**src/rtl/serial_arith_pkg.sv**
```systemverilog
// serial_arith_pkg: shared state encoding, default width and counter sizing helper
package serial_arith_pkg;
  typedef logic [1:0] state_t;
  localparam state_t ST_IDLE = 2'd0;
  localparam state_t ST_SHIFT = 2'd1;
  localparam state_t ST_DONE = 2'd2;
  localparam int DEFAULT_WIDTH = 8;
  function automatic int clog2(input int v);
    int r;
    r = 0;
    while ((1 << r) < v) r++;
    return (r < 1) ? 1 : r;
  endfunction
endpackage

```
**src/rtl/serial_adder_if.sv**
```systemverilog
// serial_adder_if: start/operand request and busy/done/result response of the serial adder
//   master drives start, a, b (and sub when SERIAL_ADDER_SUB_EN is defined)
//   slave drives busy, done, sum, cout
interface serial_adder_if #(parameter int WIDTH = serial_arith_pkg::DEFAULT_WIDTH);
  logic start;
  logic [WIDTH-1:0] a;
  logic [WIDTH-1:0] b;
  logic busy;
  logic done;
  logic [WIDTH-1:0] sum;
  logic cout;
`ifdef SERIAL_ADDER_SUB_EN
  logic sub;
  modport master(output start, a, b, sub, input busy, done, sum, cout);
  modport slave(input start, a, b, sub, output busy, done, sum, cout);
`else
  modport master(output start, a, b, input busy, done, sum, cout);
  modport slave(input start, a, b, output busy, done, sum, cout);
`endif
endinterface

```
**src/rtl/fa_cell.sv**
```systemverilog
// fa_cell: combinational full-adder bit cell
//   a, b, cin -> s (sum bit), cout (majority carry)
module fa_cell (
  input  logic a,
  input  logic b,
  input  logic cin,
  output logic s,
  output logic cout
);
  assign s = a ^ b ^ cin;
  assign cout = (a & b) | (a & cin) | (b & cin);
endmodule

```
**src/rtl/serial_adder.sv**
```systemverilog
// serial_adder: bit-serial WIDTH-bit adder, one bit per clock LSB first through one registered carry
//   clk, rst_n (async active-low); bus (slave): start, a, b -> busy, done, sum, cout
//   SERIAL_ADDER_SUB_EN adds bus.sub: a-b with cout reporting borrow
module serial_adder import serial_arith_pkg::*; #(
  parameter int WIDTH = DEFAULT_WIDTH
) (
  input logic clk,
  input logic rst_n,
  serial_adder_if.slave bus
);
  localparam int CW = clog2(WIDTH);
  state_t state_q, state_d;
  logic [WIDTH-1:0] a_sr_q, a_sr_d, b_sr_q, b_sr_d, res_q, res_d, sum_q, sum_d;
  logic [CW-1:0] cnt_q, cnt_d;
  logic carry_q, carry_d, cout_q, cout_d;
  logic accept, shifting, last, fa_s, fa_co, sub_in, sub_q;
  fa_cell u_fa (.a(a_sr_q[0]), .b(b_sr_q[0]), .cin(carry_q), .s(fa_s), .cout(fa_co));
`ifdef SERIAL_ADDER_SUB_EN
  logic sub_d;
  assign sub_in = bus.sub;
  assign sub_d = accept ? bus.sub : sub_q;
  always_ff @(posedge clk or negedge rst_n)
    if (!rst_n) sub_q <= 1'b0;
    else sub_q <= sub_d;
`else
  assign sub_in = 1'b0;
  assign sub_q = 1'b0;
`endif
  assign shifting = state_q == ST_SHIFT;
  assign accept = !shifting && bus.start;
  assign last = cnt_q == CW'(WIDTH - 1);
  always_ff @(posedge clk or negedge rst_n)
    if (!rst_n) state_q <= ST_IDLE;
    else state_q <= state_d;
  always_comb begin
    state_d = shifting ? (last ? ST_DONE : ST_SHIFT) : (bus.start ? ST_SHIFT : ST_IDLE);
  end
  // Subtraction is a + ~b + 1, so the seed carry is the sub flag and the borrow is the inverted carry-out.
  always_comb begin
    a_sr_d = accept ? bus.a : shifting ? a_sr_q >> 1 : a_sr_q;
    b_sr_d = accept ? (sub_in ? ~bus.b : bus.b) : shifting ? b_sr_q >> 1 : b_sr_q;
    carry_d = accept ? sub_in : shifting ? fa_co : carry_q;
    cnt_d = accept ? '0 : shifting ? cnt_q + 1'b1 : cnt_q;
    res_d = shifting ? ({fa_s, {(WIDTH-1){1'b0}}} | (res_q >> 1)) : res_q;
    sum_d = shifting && last ? res_d : sum_q;
    cout_d = shifting && last ? fa_co ^ sub_q : cout_q;
  end
  always_ff @(posedge clk or negedge rst_n)
    if (!rst_n) begin
      a_sr_q <= '0;
      b_sr_q <= '0;
      res_q <= '0;
      sum_q <= '0;
      cnt_q <= '0;
      carry_q <= 1'b0;
      cout_q <= 1'b0;
    end else begin
      a_sr_q <= a_sr_d;
      b_sr_q <= b_sr_d;
      res_q <= res_d;
      sum_q <= sum_d;
      cnt_q <= cnt_d;
      carry_q <= carry_d;
      cout_q <= cout_d;
    end
  assign bus.busy = shifting;
  assign bus.done = state_q == ST_DONE;
  assign bus.sum = sum_q;
  assign bus.cout = cout_q;
endmodule

```
**src/flat_wrapper.sv**
```systemverilog
// flat-port wrapper written by rule: the top's interface ports become plain ports
module serial_adder_flat import serial_arith_pkg::*;
#(
  parameter int WIDTH = DEFAULT_WIDTH
)
  (clk, rst_n, bus_start, bus_a, bus_b, bus_busy, bus_done, bus_sum, bus_cout);
  serial_adder_if #(.WIDTH(WIDTH)) bus_i ();
  input logic clk;
  input logic rst_n;
  input wire logic [$bits(bus_i.start)-1:0] bus_start;
  input wire logic [$bits(bus_i.a)-1:0] bus_a;
  input wire logic [$bits(bus_i.b)-1:0] bus_b;
  output wire logic [$bits(bus_i.busy)-1:0] bus_busy;
  output wire logic [$bits(bus_i.done)-1:0] bus_done;
  output wire logic [$bits(bus_i.sum)-1:0] bus_sum;
  output wire logic [$bits(bus_i.cout)-1:0] bus_cout;
  assign bus_i.start = bus_start;
  assign bus_i.a = bus_a;
  assign bus_i.b = bus_b;
  assign bus_busy = bus_i.busy;
  assign bus_done = bus_i.done;
  assign bus_sum = bus_i.sum;
  assign bus_cout = bus_i.cout;
  serial_adder #(.WIDTH(WIDTH)) u_core (.clk(clk), .rst_n(rst_n), .bus(bus_i));
endmodule
```
**config.mk**
```make
export PLATFORM = asap7
export DESIGN_NAME = serial_adder_flat
export DESIGN_NICKNAME = d
export VERILOG_FILES = /design/src/rtl/serial_arith_pkg.sv /design/src/rtl/serial_adder_if.sv /design/src/rtl/fa_cell.sv /design/src/rtl/serial_adder.sv /design/src/flat_wrapper.sv
export SDC_FILE = /design/constraint.sdc
export NUM_CORES = 1
export LEC_CHECK = 0
export BUFFER_PORTS_ARGS = -buffer_cell BUFx2_ASAP7_75t_R
export CAP_MARGIN = 20
export CORE_ASPECT_RATIO = 1.25
export CORE_MARGIN = 3
export CORE_UTILIZATION = 60
export CORNER = WC
export CTS_CLUSTER_DIAMETER = 5
export CTS_CLUSTER_SIZE = 30
export DETAILED_ROUTE_END_ITERATION = 6
export PLACE_DENSITY = 0.95
export SKIP_CTS_REPAIR_TIMING = 1
export SKIP_LAST_GASP = 1
export SLEW_MARGIN = 20
export SYNTH_ARGS = -nofsm -noshare
export SYNTH_HDL_FRONTEND = slang
export SYNTH_HIERARCHICAL = 1
export SYNTH_MINIMUM_KEEP_SIZE = 0
export SYNTH_SLANG_ARGS = --single-unit
```
**constraint.sdc**
```tcl
# times in ps, capacitances in fF
create_clock -name clk -period 710 [get_ports clk]
set_clock_uncertainty 20 [all_clocks]
set_input_delay 35.5 -clock clk [delete_from_list [all_inputs] [get_ports clk]]
set_output_delay 35.5 -clock clk [all_outputs]
set_load 1 [all_outputs]
```
Word level (Yosys, flattened, before mapping)
Index checks and enable logic that the tools add are counted.
- add/sub/neg operators: 1
- equality and inequality tests: 3
- mux-type cells: 12
- bitwise logic cells: 8
- reduce and logical (&&, ||, !) cells: 4
- operators by type and width (cell ; number):
    two-way mux 8 bit ; 5
    OR 8 x 7 -> 8 bit ; 1
    two-way mux 3 bit ; 2
    two-way mux 2 bit ; 2
    adder 3 x 1 -> 3 bit (second input constant) ; 1
    AND 1 bit ; 3
    equality test 3 bit (second input constant) ; 1
    two-way mux 1 bit ; 3
    equality test 2 x 1 -> 1 bit (second input constant) ; 1
    equality test 2 bit (second input constant) ; 1
    logical AND 1 bit ; 2
    OR 1 bit ; 2
    nonzero test 2 bit ; 1
    XOR 1 bit ; 2
    zero test 1 bit ; 1
- flip-flop bits (word level): 39
- input port bits: 19
- output and inout bits: 11
- logic and storage cells: 36

Depth between registers and ports, before layout
Gate-level depths: netlist (run 1).
- depth after elaboration: 5
- depth in mapped cells: 5
- gate-level depth less buffers: 5

By module
The synthesis (run 1) kept the hierarchy.
- by module, submodules not included (module ; times used ; cells an instance ; area an instance (um2)):
    serial_adder ; 1 ; 193 ; 28.591
    fa_cell ; 1 ; 3 ; 0.350

Worst setup path after synthesis (run 1)
Ideal clock, no wire load.
- path kind: flip-flop to flip-flop
- start: register u_core.b_sr_q[0]
- end: register u_core.sum_q[7] (netlist: u_core/bus.sum[7])
- setup time: 11.9 ps
- arrival time: 324.1 ps
- required time: 678.1 ps
- path slack: 354.0 ps
- stages on the path, launching flop included: 6
- buffers on the path: 0
- period minus slack after synthesis: 356.0 ps
- cells stage by stage: DFFASRHQNx1 > INVx1 > FAx1 > INVx3 > OR5x1 > OA21x2
- word-level cells in the longest chain between the ends: 4
- RTL lines (element ; line ; text):
    start: declaration ; serial_adder.sv:13 ; logic [WIDTH-1:0] a_sr_q, a_sr_d, b_sr_q, b_sr_d, res_q, res_d, sum_q, sum_d;
    start signal: assignment ; serial_adder.sv:59 ; b_sr_q <= b_sr_d;
    XOR 1 bit (2 in series) ; fa_cell.sv:10 ; assign s = a ^ b ^ cin;
    named net u_core.fa_s ; serial_adder.sv:16 ; logic accept, shifting, last, fa_s, fa_co, sub_in, sub_q;
    OR 8 x 7 -> 8 bit ; serial_adder.sv:44 ; res_d = shifting ? ({fa_s, {(WIDTH-1){1'b0}}} | (res_q >> 1)) : res_q;
    two-way mux 8 bit ; serial_adder.sv:44 ;
    end signal: assignment ; serial_adder.sv:61 ; sum_q <= sum_d;
    end: declaration ; serial_adder.sv:13 ;
The timed path passes the listed nets, and every way through them passes these cells.
A chain may end at the register's enable or synchronous reset.

Worst setup path after layout (run 1)
- start: register u_core.state_q[0]
- end: output bus_busy
- word-level cells in the longest chain between the ends: 1
- RTL lines (element ; line ; text):
    start: declaration ; serial_adder.sv:12 ; state_t state_q, state_d;
    start signal: assignment ; serial_adder.sv:34 ; else state_q <= state_d;
    equality test 2 x 1 -> 1 bit ; serial_adder.sv:29 ; assign shifting = state_q == ST_SHIFT;
    end: declaration ; flat_wrapper.sv:13 ; output wire logic [$bits(bus_i.busy)-1:0] bus_busy;
Every way passes these cells.

==> results of run 1 <==
## worst reg2reg max path, stage by stage (launching register included)
cell and delay (ps):
DFFASRHQNx1 144, INVx2 91, NAND2x2 107, OA211x2 70
## cells in the mapped netlist (2+ instances only)
master,n
DFFASRHQNx1,38
INVx1,38
OA21x2,29
NOR2x1,16
AO221x1,13
BUFx2,11
AO21x1,9
OR5x1,9
AND3x1,5
BUFx6f,4
AO31x2,3
NAND2x1,3
BUFx3,2
INVx2,2
INVx3,2
OA211x2,2
OA31x2,2
OR2x2,2
## sequential cells by signal, indices dropped and copies added, names as in the netlist
name and cells:
u_core/cnt_q 3, u_core/bus.cout 1, u_core/b_sr_q 8, u_core/state_q 2, u_core/bus.sum 8, u_core/carry_q 1, u_core/a_sr_q 8, u_core/res_q 7
## worst min-delay path by stage
stage	to	cells after the start	start
3_5_place_dp	u_core/a_sr_q[7]	2	bus_a[7]
4_1_cts	u_core/a_sr_q[7]	2	bus_a[7]
5_1_grt	u_core/a_sr_q[4]	4	bus_a[4]
6_report	u_core/a_sr_q[4]	4	bus_a[4]
3_3_place_gp	u_core/a_sr_q[7]	2	bus_a[7]
2_1_floorplan	u_core/a_sr_q[0]	0	rst_n
## layout make-up
type,count,share of cell area (%)
tie cells,38,4.72
clock buffers,7,2.20
flip-flops and latches,38,40.9
multi-input cells,97,31.0
clock inverters,1,0.207
repair buffers,52,11.0
well taps,54,4.48
inverters,42,5.47
## cell families after synthesis
family / share of synthesized area [%]
AO/OA/AOI/OAI: 24.2
adder cells (fa/ha/maj): 0.705
buffers and inverters: 12.4
flip-flops: 49.8
other: 0.151
AND/OR/NAND/NOR: 12.7
## placed cells by master (no fill, tap or decap)
cell and count:
AO21x1 9, INVx1 38, NOR2x1 16, OA31x2 2, AND4x2 1, NAND2x2 1, AO31x2 3, AO221x1 13
DFFASRHQNx1 38, OA21x2 29, INVx3 3, AND2x2 1, OA211x2 2, AND3x1 5, INVx2 2, BUFx2 55
BUFx6f 1, FAx1 1, OR2x2 2, OR5x1 9, BUFx3 1, BUFx10 2, NAND2x1 3, TIEHIx1 38
## where the power goes
part / switching [W] / internal, W
clock: 0.0000162 / 0.0000154
combinational: 0.0000547 / 0.0000659
sequential: 0.0000180 / 0.0000873
## through the flow
step                utilization [%]  setup slack, ps  hold WS [ps]
floorplan                         -              354         -12.7
global placement               72.7              270          69.6
detailed placement             72.7              265          70.4
CTS                            74.6              165         -25.2
global route                   78.4              133          5.38
finish                         78.4              160          9.47
## routing by layer
layer,GRT usage (%),up-vias
M4,2.29,17
M3,7.00,131
M1,-,767
M6,0,0
M7,0,-
M5,1.69,0
M2,8.23,1071
==> flow_metrics.tcl, run 1 <==
set metrics [dict create \
    routed_wl_microns 548 \
    design_area_sq_um 35.2 \
    synth_cell_type_count 24 \
    synth_area_leaders "DFFASRHQNx1 50%, OA21x2 10%, AO221x1 6.5%" \
    worstSetupStartpointType "flop" \
    status "completed" \
    cp.required_ps 655 \
    synth_seq_cells 38 \
    track_usage_pct 3.90 \
    initial_utilization_pct 64.5 \
    dieArea_sq_um 168 \
    cpPeakStageDelay_ps 144 \
    grt_pass1_vias 1782 \
    fillers 213 \
    drv_slew 0 \
    crit_start "u_core/state_q[0]" \
    viasPerCell 6.04 \
    vias 1986 \
    die-width_microns 12.2 \
    ys_async_sr_fraction_pct 100 \
    final_hold_viol_count 0 \
    criticalPathCategory "reg2out" \
    crit_cells 4 \
    antenna-diode-count 0 \
    cp-end-kind "primary output" \
    final_cells 329 \
    cp_top_family "buffers and inverters" \
    gp_congestion 0.484 \
    worst_pin_slew_ps 233 \
    cp.arrival_ps 495 \
    syn_avg_cell_area_sq_um 0.148 \
    core_area_sq_um 44.9 \
    cts_sinks 38 \
    synthCells 196 \
    synth_flop_cell "DFFASRHQNx1" \
    row_count 27 \
    drc 0 \
    cts_made_buffers 5 \
    grt_max_degree 39 \
    syn_to_final_growth_pct 21.6 \
    drt_iter0_markers 85 \
    htree_num_levels 2 \
    grt_pass1_wl_microns 856 \
    fin_nets 294 \
    crit_fanout 28 \
    drive_above_1_share_pct 38.2 \
    synth_top_area_cell "DFFASRHQNx1" \
    r2r_start "u_core/state_q[0]" \
    firstDrtPassIters 4 \
    critPathSlowestCell "DFFASRHQNx1" \
    p_leak_nw 300 \
    path_cells "INVx2 > NAND2x2 > INVx1 > BUFx2" \
    ys_seq_area_share_pct 49.8 \
    totalNegativeSetupSlack_ps 0 \
    wl_m4_microns 78 \
    place_hpwl_microns 396 \
    multi_input_area_sq_um 10.9 \
    hold_path_class "in2reg" \
    clkSlewWorstSetupHoldPaths_ps 58 \
    setup_viol 0 \
    period_minus_slack_ps 550 \
    routedWlPerCell_microns 1.67 \
    drt.antenna.violating_nets 0 \
    io_pins 30 \
    clock_latency_ps 80 \
    rr_worst_depth 3 \
    crit-reg2reg-capture "u_core/b_sr_q[7]" \
    port_buffers 29 \
    relSlewSlack_pct 27.3 \
    maxCapViolCount 0 \
    cts_tree "built" \
    ir_worst_vdd_mv 1.82 \
    wl_m2_microns 181 \
    top_layer "M5" \
    root_buffer "BUFx2" \
    overflow 0 \
    r2r_slack_ps 250 \
    synth_top_area_share_pct 49.8 \
    yosys_warnings 34 \
    rsz0062_at_grt "false" \
    dp_cells 299 \
    critPathBufInv 3 \
    max_freq_ghz 1.82 \
    register_area_sq_um 14.4 \
    cts_buffer_depth 2 \
    power_density_mw_per_mm2 7330 \
    wl_m3_microns 263 \
    power_w 0.000258 \
    die_y_microns 13.8 \
    syn_area_sq_um 28.9 \
    endpoint "bus_busy" \
    place_area_sq_um 32.6 \
    fin_crit_sh_pct 77.5 \
]
(Power assumes the default switching activity.)
==> run 2: changes to the inputs <==
- ABC_AREA: unset -> 1
- CORE_UTILIZATION: 60 -> 58
- PLACE_DENSITY: 0.95 -> 0.93
- clock period: 710 -> 520 ps (I/O delays scaled with it)
==> run 2 against run 1 <==
Compared with the run above:
- worst hold slack worse by 2.7 ps
- sequential power is 13% higher
- clock-buffer cell count is 1 higher
- sequential cell count stayed put
- largest power group unchanged
- sequential share of layout area is 5.8 points lower
- power is 33% higher
==> flow_metrics.tcl, run 2 <==
set metrics [dict create \
    track_usage_pct 3.64 \
    io_pins 30 \
    core_area_sq_um 53.8 \
    port_buffers 29 \
    drt_iter0_markers 56 \
    place_ws_ps 127 \
    cp.arrival_ps 373 \
    clock_latency_ps 79 \
    synthCells 195 \
    root_buffer "BUFx2" \
    cp.required_ps 474 \
    vias 1953 \
    synth_flop_cell "DFFASRHQNx1" \
    grt_max_degree 39 \
    fin_crit_sh_pct 80.6 \
    dieArea_sq_um 182 \
    layout_setup_ws_ps 101 \
    cp-end-kind "primary output" \
    synth_area_leaders "DFFASRHQNx1 44%, NAND3x2 13%, OAI21x1 10%" \
    overflow 0 \
    cts_sinks 38 \
    holdPathStages 5 \
    fillers 225 \
    routedWlPerCell_microns 1.59 \
    period_minus_slack_ps 419 \
    p_leak_nw 360 \
    hold_path_class "in2reg" \
    die_y_microns 14.4 \
    firstDrtPassIters 2 \
    netlist_top_cells_count "38 x DFFASRHQNx1, 32 x INVx1, 29 x NAND2x1" \
    ir_worst_vdd_mv 2.22 \
    setup_viol 0 \
    syn_area_sq_um 32.4 \
    viasPerCell 5.34 \
    power_density_mw_per_mm2 8360 \
    final_hold_viol_count 0 \
    htree_num_levels 2 \
    ys_async_sr_fraction_pct 100 \
    die-width_microns 12.7 \
    critPathSlowestCell "DFFASRHQNx1" \
    maxCapViolCount 0 \
    yosys_warnings 34 \
    ys_seq_area_share_pct 44.4 \
    syn_to_final_growth_pct 26.6 \
    grt_pass1_vias 1785 \
    path_cells "NOR2x2 > BUFx2" \
    gp_congestion 0.518 \
    drive_above_1_share_pct 41.2 \
    initial_utilization_pct 60.3 \
    final_common_cell "BUFx2" \
    synth_top_area_cell "DFFASRHQNx1" \
    cpPeakStageDelay_ps 133 \
    synth_top_area_share_pct 44.4 \
    drv_slew 0 \
    worstSetupStartpointType "flop" \
    synth_cell_type_count 22 \
    rsz0062_at_grt "false" \
    cts_tree "built" \
    synthMostInstantiatedCell "DFFASRHQNx1" \
    hold_ws_ps 6.73 \
    relSlewSlack_pct 44.2 \
    place_hpwl_microns 409 \
    syn_avg_cell_area_sq_um 0.166 \
    mostFrequentLayoutCells "75 x BUFx2, 38 x DFFASRHQNx1, 38 x TIEHIx1, 32 x INVx1, 29 x NAND2x1" \
    grt_pass1_wl_microns 863 \
    max_freq_ghz 2.39 \
    crit_fanout 19 \
    cts_made_buffers 5 \
    cts_buffer_depth 2 \
    antenna-diode-count 0 \
    worst_pin_slew_ps 179 \
    synth_seq_cells 38 \
    totalNegativeSetupSlack_ps 0 \
    routed_wl_microns 582 \
    rr_worst_depth 5 \
    clkSlewWorstSetupHoldPaths_ps 55 \
    status "completed" \
    criticalPathCategory "reg2out" \
    drc 0 \
    drt.antenna.violating_nets 0 \
    row_count 30 \
    fin_nets 325 \
]
run 2: worst paths after layout:
path / from / end / slack (ps)
min in group asynchronous: rst_n / u_core/b_sr_q[2] / 12
max in group asynchronous: rst_n / u_core/res_q[2] / 429
max reg2reg: u_core/state_q[0] / u_core/b_sr_q[7] / 108
max: u_core/state_q[0] / bus_busy / 101
min reg2reg: u_core/res_q[1] / u_core/bus.sum[0] / 63
min: bus_a[5] / u_core/a_sr_q[5] / 7
run 2: logic make-up (layout without fill, tap and decap cells):
family	Yosys count	after routing	synth area share, %
other cells	1	38	0.135
flops	38	38	44.4
compound gates	42	42	14.6
simple gates	68	68	31.2
fa+ha+maj	1	1	0.629
buf+inv	45	119	8.99
run 2: final cells by class:
class | count | area (sq um) | area share (%)
clock buffer | 8 | 0.889 | 2.17
tap | 60 | 1.75 | 4.26
inverter | 37 | 1.74 | 4.23
tie | 38 | 1.66 | 4.05
multi-input combinational | 111 | 15.1 | 36.7
timing repair buffer | 74 | 5.54 | 13.5
sequential | 38 | 14.4 | 35.1
run 2: power breakdown:
group / switching, W / internal (W) / leakage [nW]
clock network: 0.0000210 / 0.0000228 / 14.6
registers: 0.0000166 / 0.000103 / 83.2
logic: 0.000109 / 0.0000704 / 262
total: 0.000147 / 0.000196 / 360
run 2: worst max-delay path, delay by kind of cell (launching register included):
family | cells | cell delay, ps
flops | 1 | 133
simple gates | 1 | 95
buf+inv | 1 | 62
run 2: stage by stage:
stage          cells  utilization [%]  area [sq um]  power (W)
3_3_place_gp     316             68.8          37.0   0.000292
4_1_cts          324             70.4          37.9   0.000339
6_report         366             76.3          41.0   0.000343
3_5_place_dp     316             68.8          37.0   0.000296
5_1_grt          366             76.3          41.0   0.000358
2_1_floorplan    232                -          34.0   0.000280
run 2: metal layers:
layer | vias to the layer above | GRT usage [%] | routed length, microns
M7 | - | 0 | 0
M6 | 0 | 0 | 0
M5 | 0 | 1.81 | 36
M4 | 19 | 2.09 | 54
M3 | 85 | 7.04 | 308
M2 | 1085 | 6.89 | 183
M1 | 764 | - | -
==> run 3: changes to the inputs <==
- clock period: 520 -> 430 ps (I/O delays scaled with it)
==> run 3 against run 2 <==
Compared with the run above:
- critical path depth rose by 3
- sequential power rose by 21%
- combinational power rose by 32%
- non-clock buffer count rose by 19
- clock-buffer cell count did not move
- clock power rose by 15%
- sequential cell count did not move
- register-to-register slack got worse by 72 ps
- worst setup slack got worse by 65 ps
- power rose by 26%
- critical endpoint is now u_core/b_sr_q[0]
- largest cell class unchanged
==> flow_metrics.tcl, run 3 (synthesis results as in run 2) <==
set metrics [dict create \
    track_usage_pct 3.58 \
    final_common_cell "BUFx2" \
    drt_iter0_markers 44 \
    p_clk_share_pct 11.7 \
    routedWlPerCell_microns 1.73 \
    gp_congestion 0.508 \
    dieArea_sq_um 182 \
    power_density_mw_per_mm2 10100 \
    cts_sinks 38 \
    ir_worst_vdd_mv 2.89 \
    hold_path_class "in2reg" \
    worst_pin_slew_ps 183 \
    grt_max_degree 21 \
    switching_share_pct 42.9 \
    cp.arrival_ps 425 \
    final_hold_viol_count 0 \
    crit_fanout 6 \
    status "completed" \
    overflow 0 \
    worstSetupStartpointType "flop" \
    p_int_w 0.000246 \
    cts_made_buffers 5 \
    cts_buffer_depth 2 \
    vias 2090 \
    mostFrequentLayoutCells "92 x BUFx2, 38 x DFFASRHQNx1, 38 x TIEHIx1, 32 x INVx1, 29 x NAND2x1" \
    syn_to_final_growth_pct 31.6 \
    grt_pass1_wl_microns 856 \
    pwr-share-comb_pct 54.9 \
    row_count 30 \
    clkSlewWorstSetupHoldPaths_ps 53 \
    grt_pass1_vias 1788 \
    p_seq_share_pct 33.4 \
    maxCapViolCount 0 \
    core_area_sq_um 53.8 \
    setup_viol 0 \
    cts_tree "built" \
    drc 0 \
    drt.antenna.violating_nets 0 \
    cp-end-kind "flop" \
    fin_nets 344 \
    p_leak_nw 390 \
    place_area_sq_um 37.6 \
    r2r_slack_ps 36 \
    power_w 0.000432 \
    clock_latency_ps 79 \
    htree_num_levels 2 \
    cp.required_ps 460 \
    io_pins 30 \
    firstDrtPassIters 2 \
    place_hpwl_microns 429 \
    routed_wl_microns 666 \
    viasPerCell 5.43 \
    die-width_microns 12.7 \
    period_minus_slack_ps 394 \
    design_area_sq_um 42.7 \
    criticalPathCategory "reg2reg" \
    p_switching_w 0.000185 \
    initial_utilization_pct 60.3 \
    die_y_microns 14.4 \
    port_buffers 29 \
    drv_slew 0 \
    antenna-diode-count 0 \
    drive_above_1_share_pct 44.6 \
    rsz0062_at_grt "false" \
    relSlewSlack_pct 42.9 \
    root_buffer "BUFx2" \
    max_freq_ghz 2.54 \
    fin_crit_sh_pct 91.7 \
]
==> run 3: worst paths after layout <==
kind / startpoint / end / depth (start not counted)
setup / recovery: u_core/state_q[1] / u_core/b_sr_q[0] / 5
hold / removal: bus_b[6] / u_core/b_sr_q[6] / 5
setup reg to reg: u_core/state_q[1] / u_core/b_sr_q[0] / 5
hold reg to reg: u_core/res_q[1] / u_core/bus.sum[0] / 1
max in group asynchronous: rst_n / u_core/bus.sum[5] / 5
min in group asynchronous: rst_n / u_core/cnt_q[1] / 5
==> run 3: routing by layer <==
metal	global-route usage (%)	wire length [microns]	share of wire, %	up-vias
M7	0	0	0	-
M6	0	0	0	0
M5	1.72	26	3.9	0
M4	2.14	63	9.5	18
M3	6.97	377	57	100
M2	6.73	198	30	1168
M1	-	-	-	804
==> run 3: power by group through the flow <==
| stage | registers [W] | logic (W) | clock network [W] |
|---|---|---|---|
| final | 0.000144 | 0.000237 | 0.0000505 |
| after global routing | 0.000146 | 0.000249 | 0.0000530 |
| after CTS | 0.000144 | 0.000215 | 0.0000505 |
| after detailed placement | 0.000147 | 0.000214 | 0 |
| after global placement | 0.000145 | 0.000209 | 0 |
| after floorplan | 0.000144 | 0.000195 | 0 |
==> run 3: area by class of cell <==
class | count | area (sq um)
clock buffers | 8 | 0.816
fillers | 202 | 11.1
inverters | 37 | 1.74
multi-input cells | 111 | 15.1
flip-flops and latches | 38 | 14.4
well taps | 60 | 1.75
tie cells | 38 | 1.66
repair buffers | 93 | 7.23
==> run 3: critical path, stage by stage (launching register included) <==
cell,delay (ps)
DFFASRHQNx1,141
AOI21x1,69
BUFx3,60
NAND2x1,19
BUFx2,37
NAND3x2,18
==> run 3: through the flow <==
stage	TNS [ps]	instances	hold WS, ps	setup WS, ps	util, %
CTS	-8.75	328	-79.5	-8.75	71.4
finish	0	385	6.86	35.6	79.3
floorplan	0	232	-26.7	78.8	-
global route	0	385	1.62	25.4	79.3
global placement	0	318	36.0	37.7	69.2
detailed placement	0	320	18.2	31.0	69.9
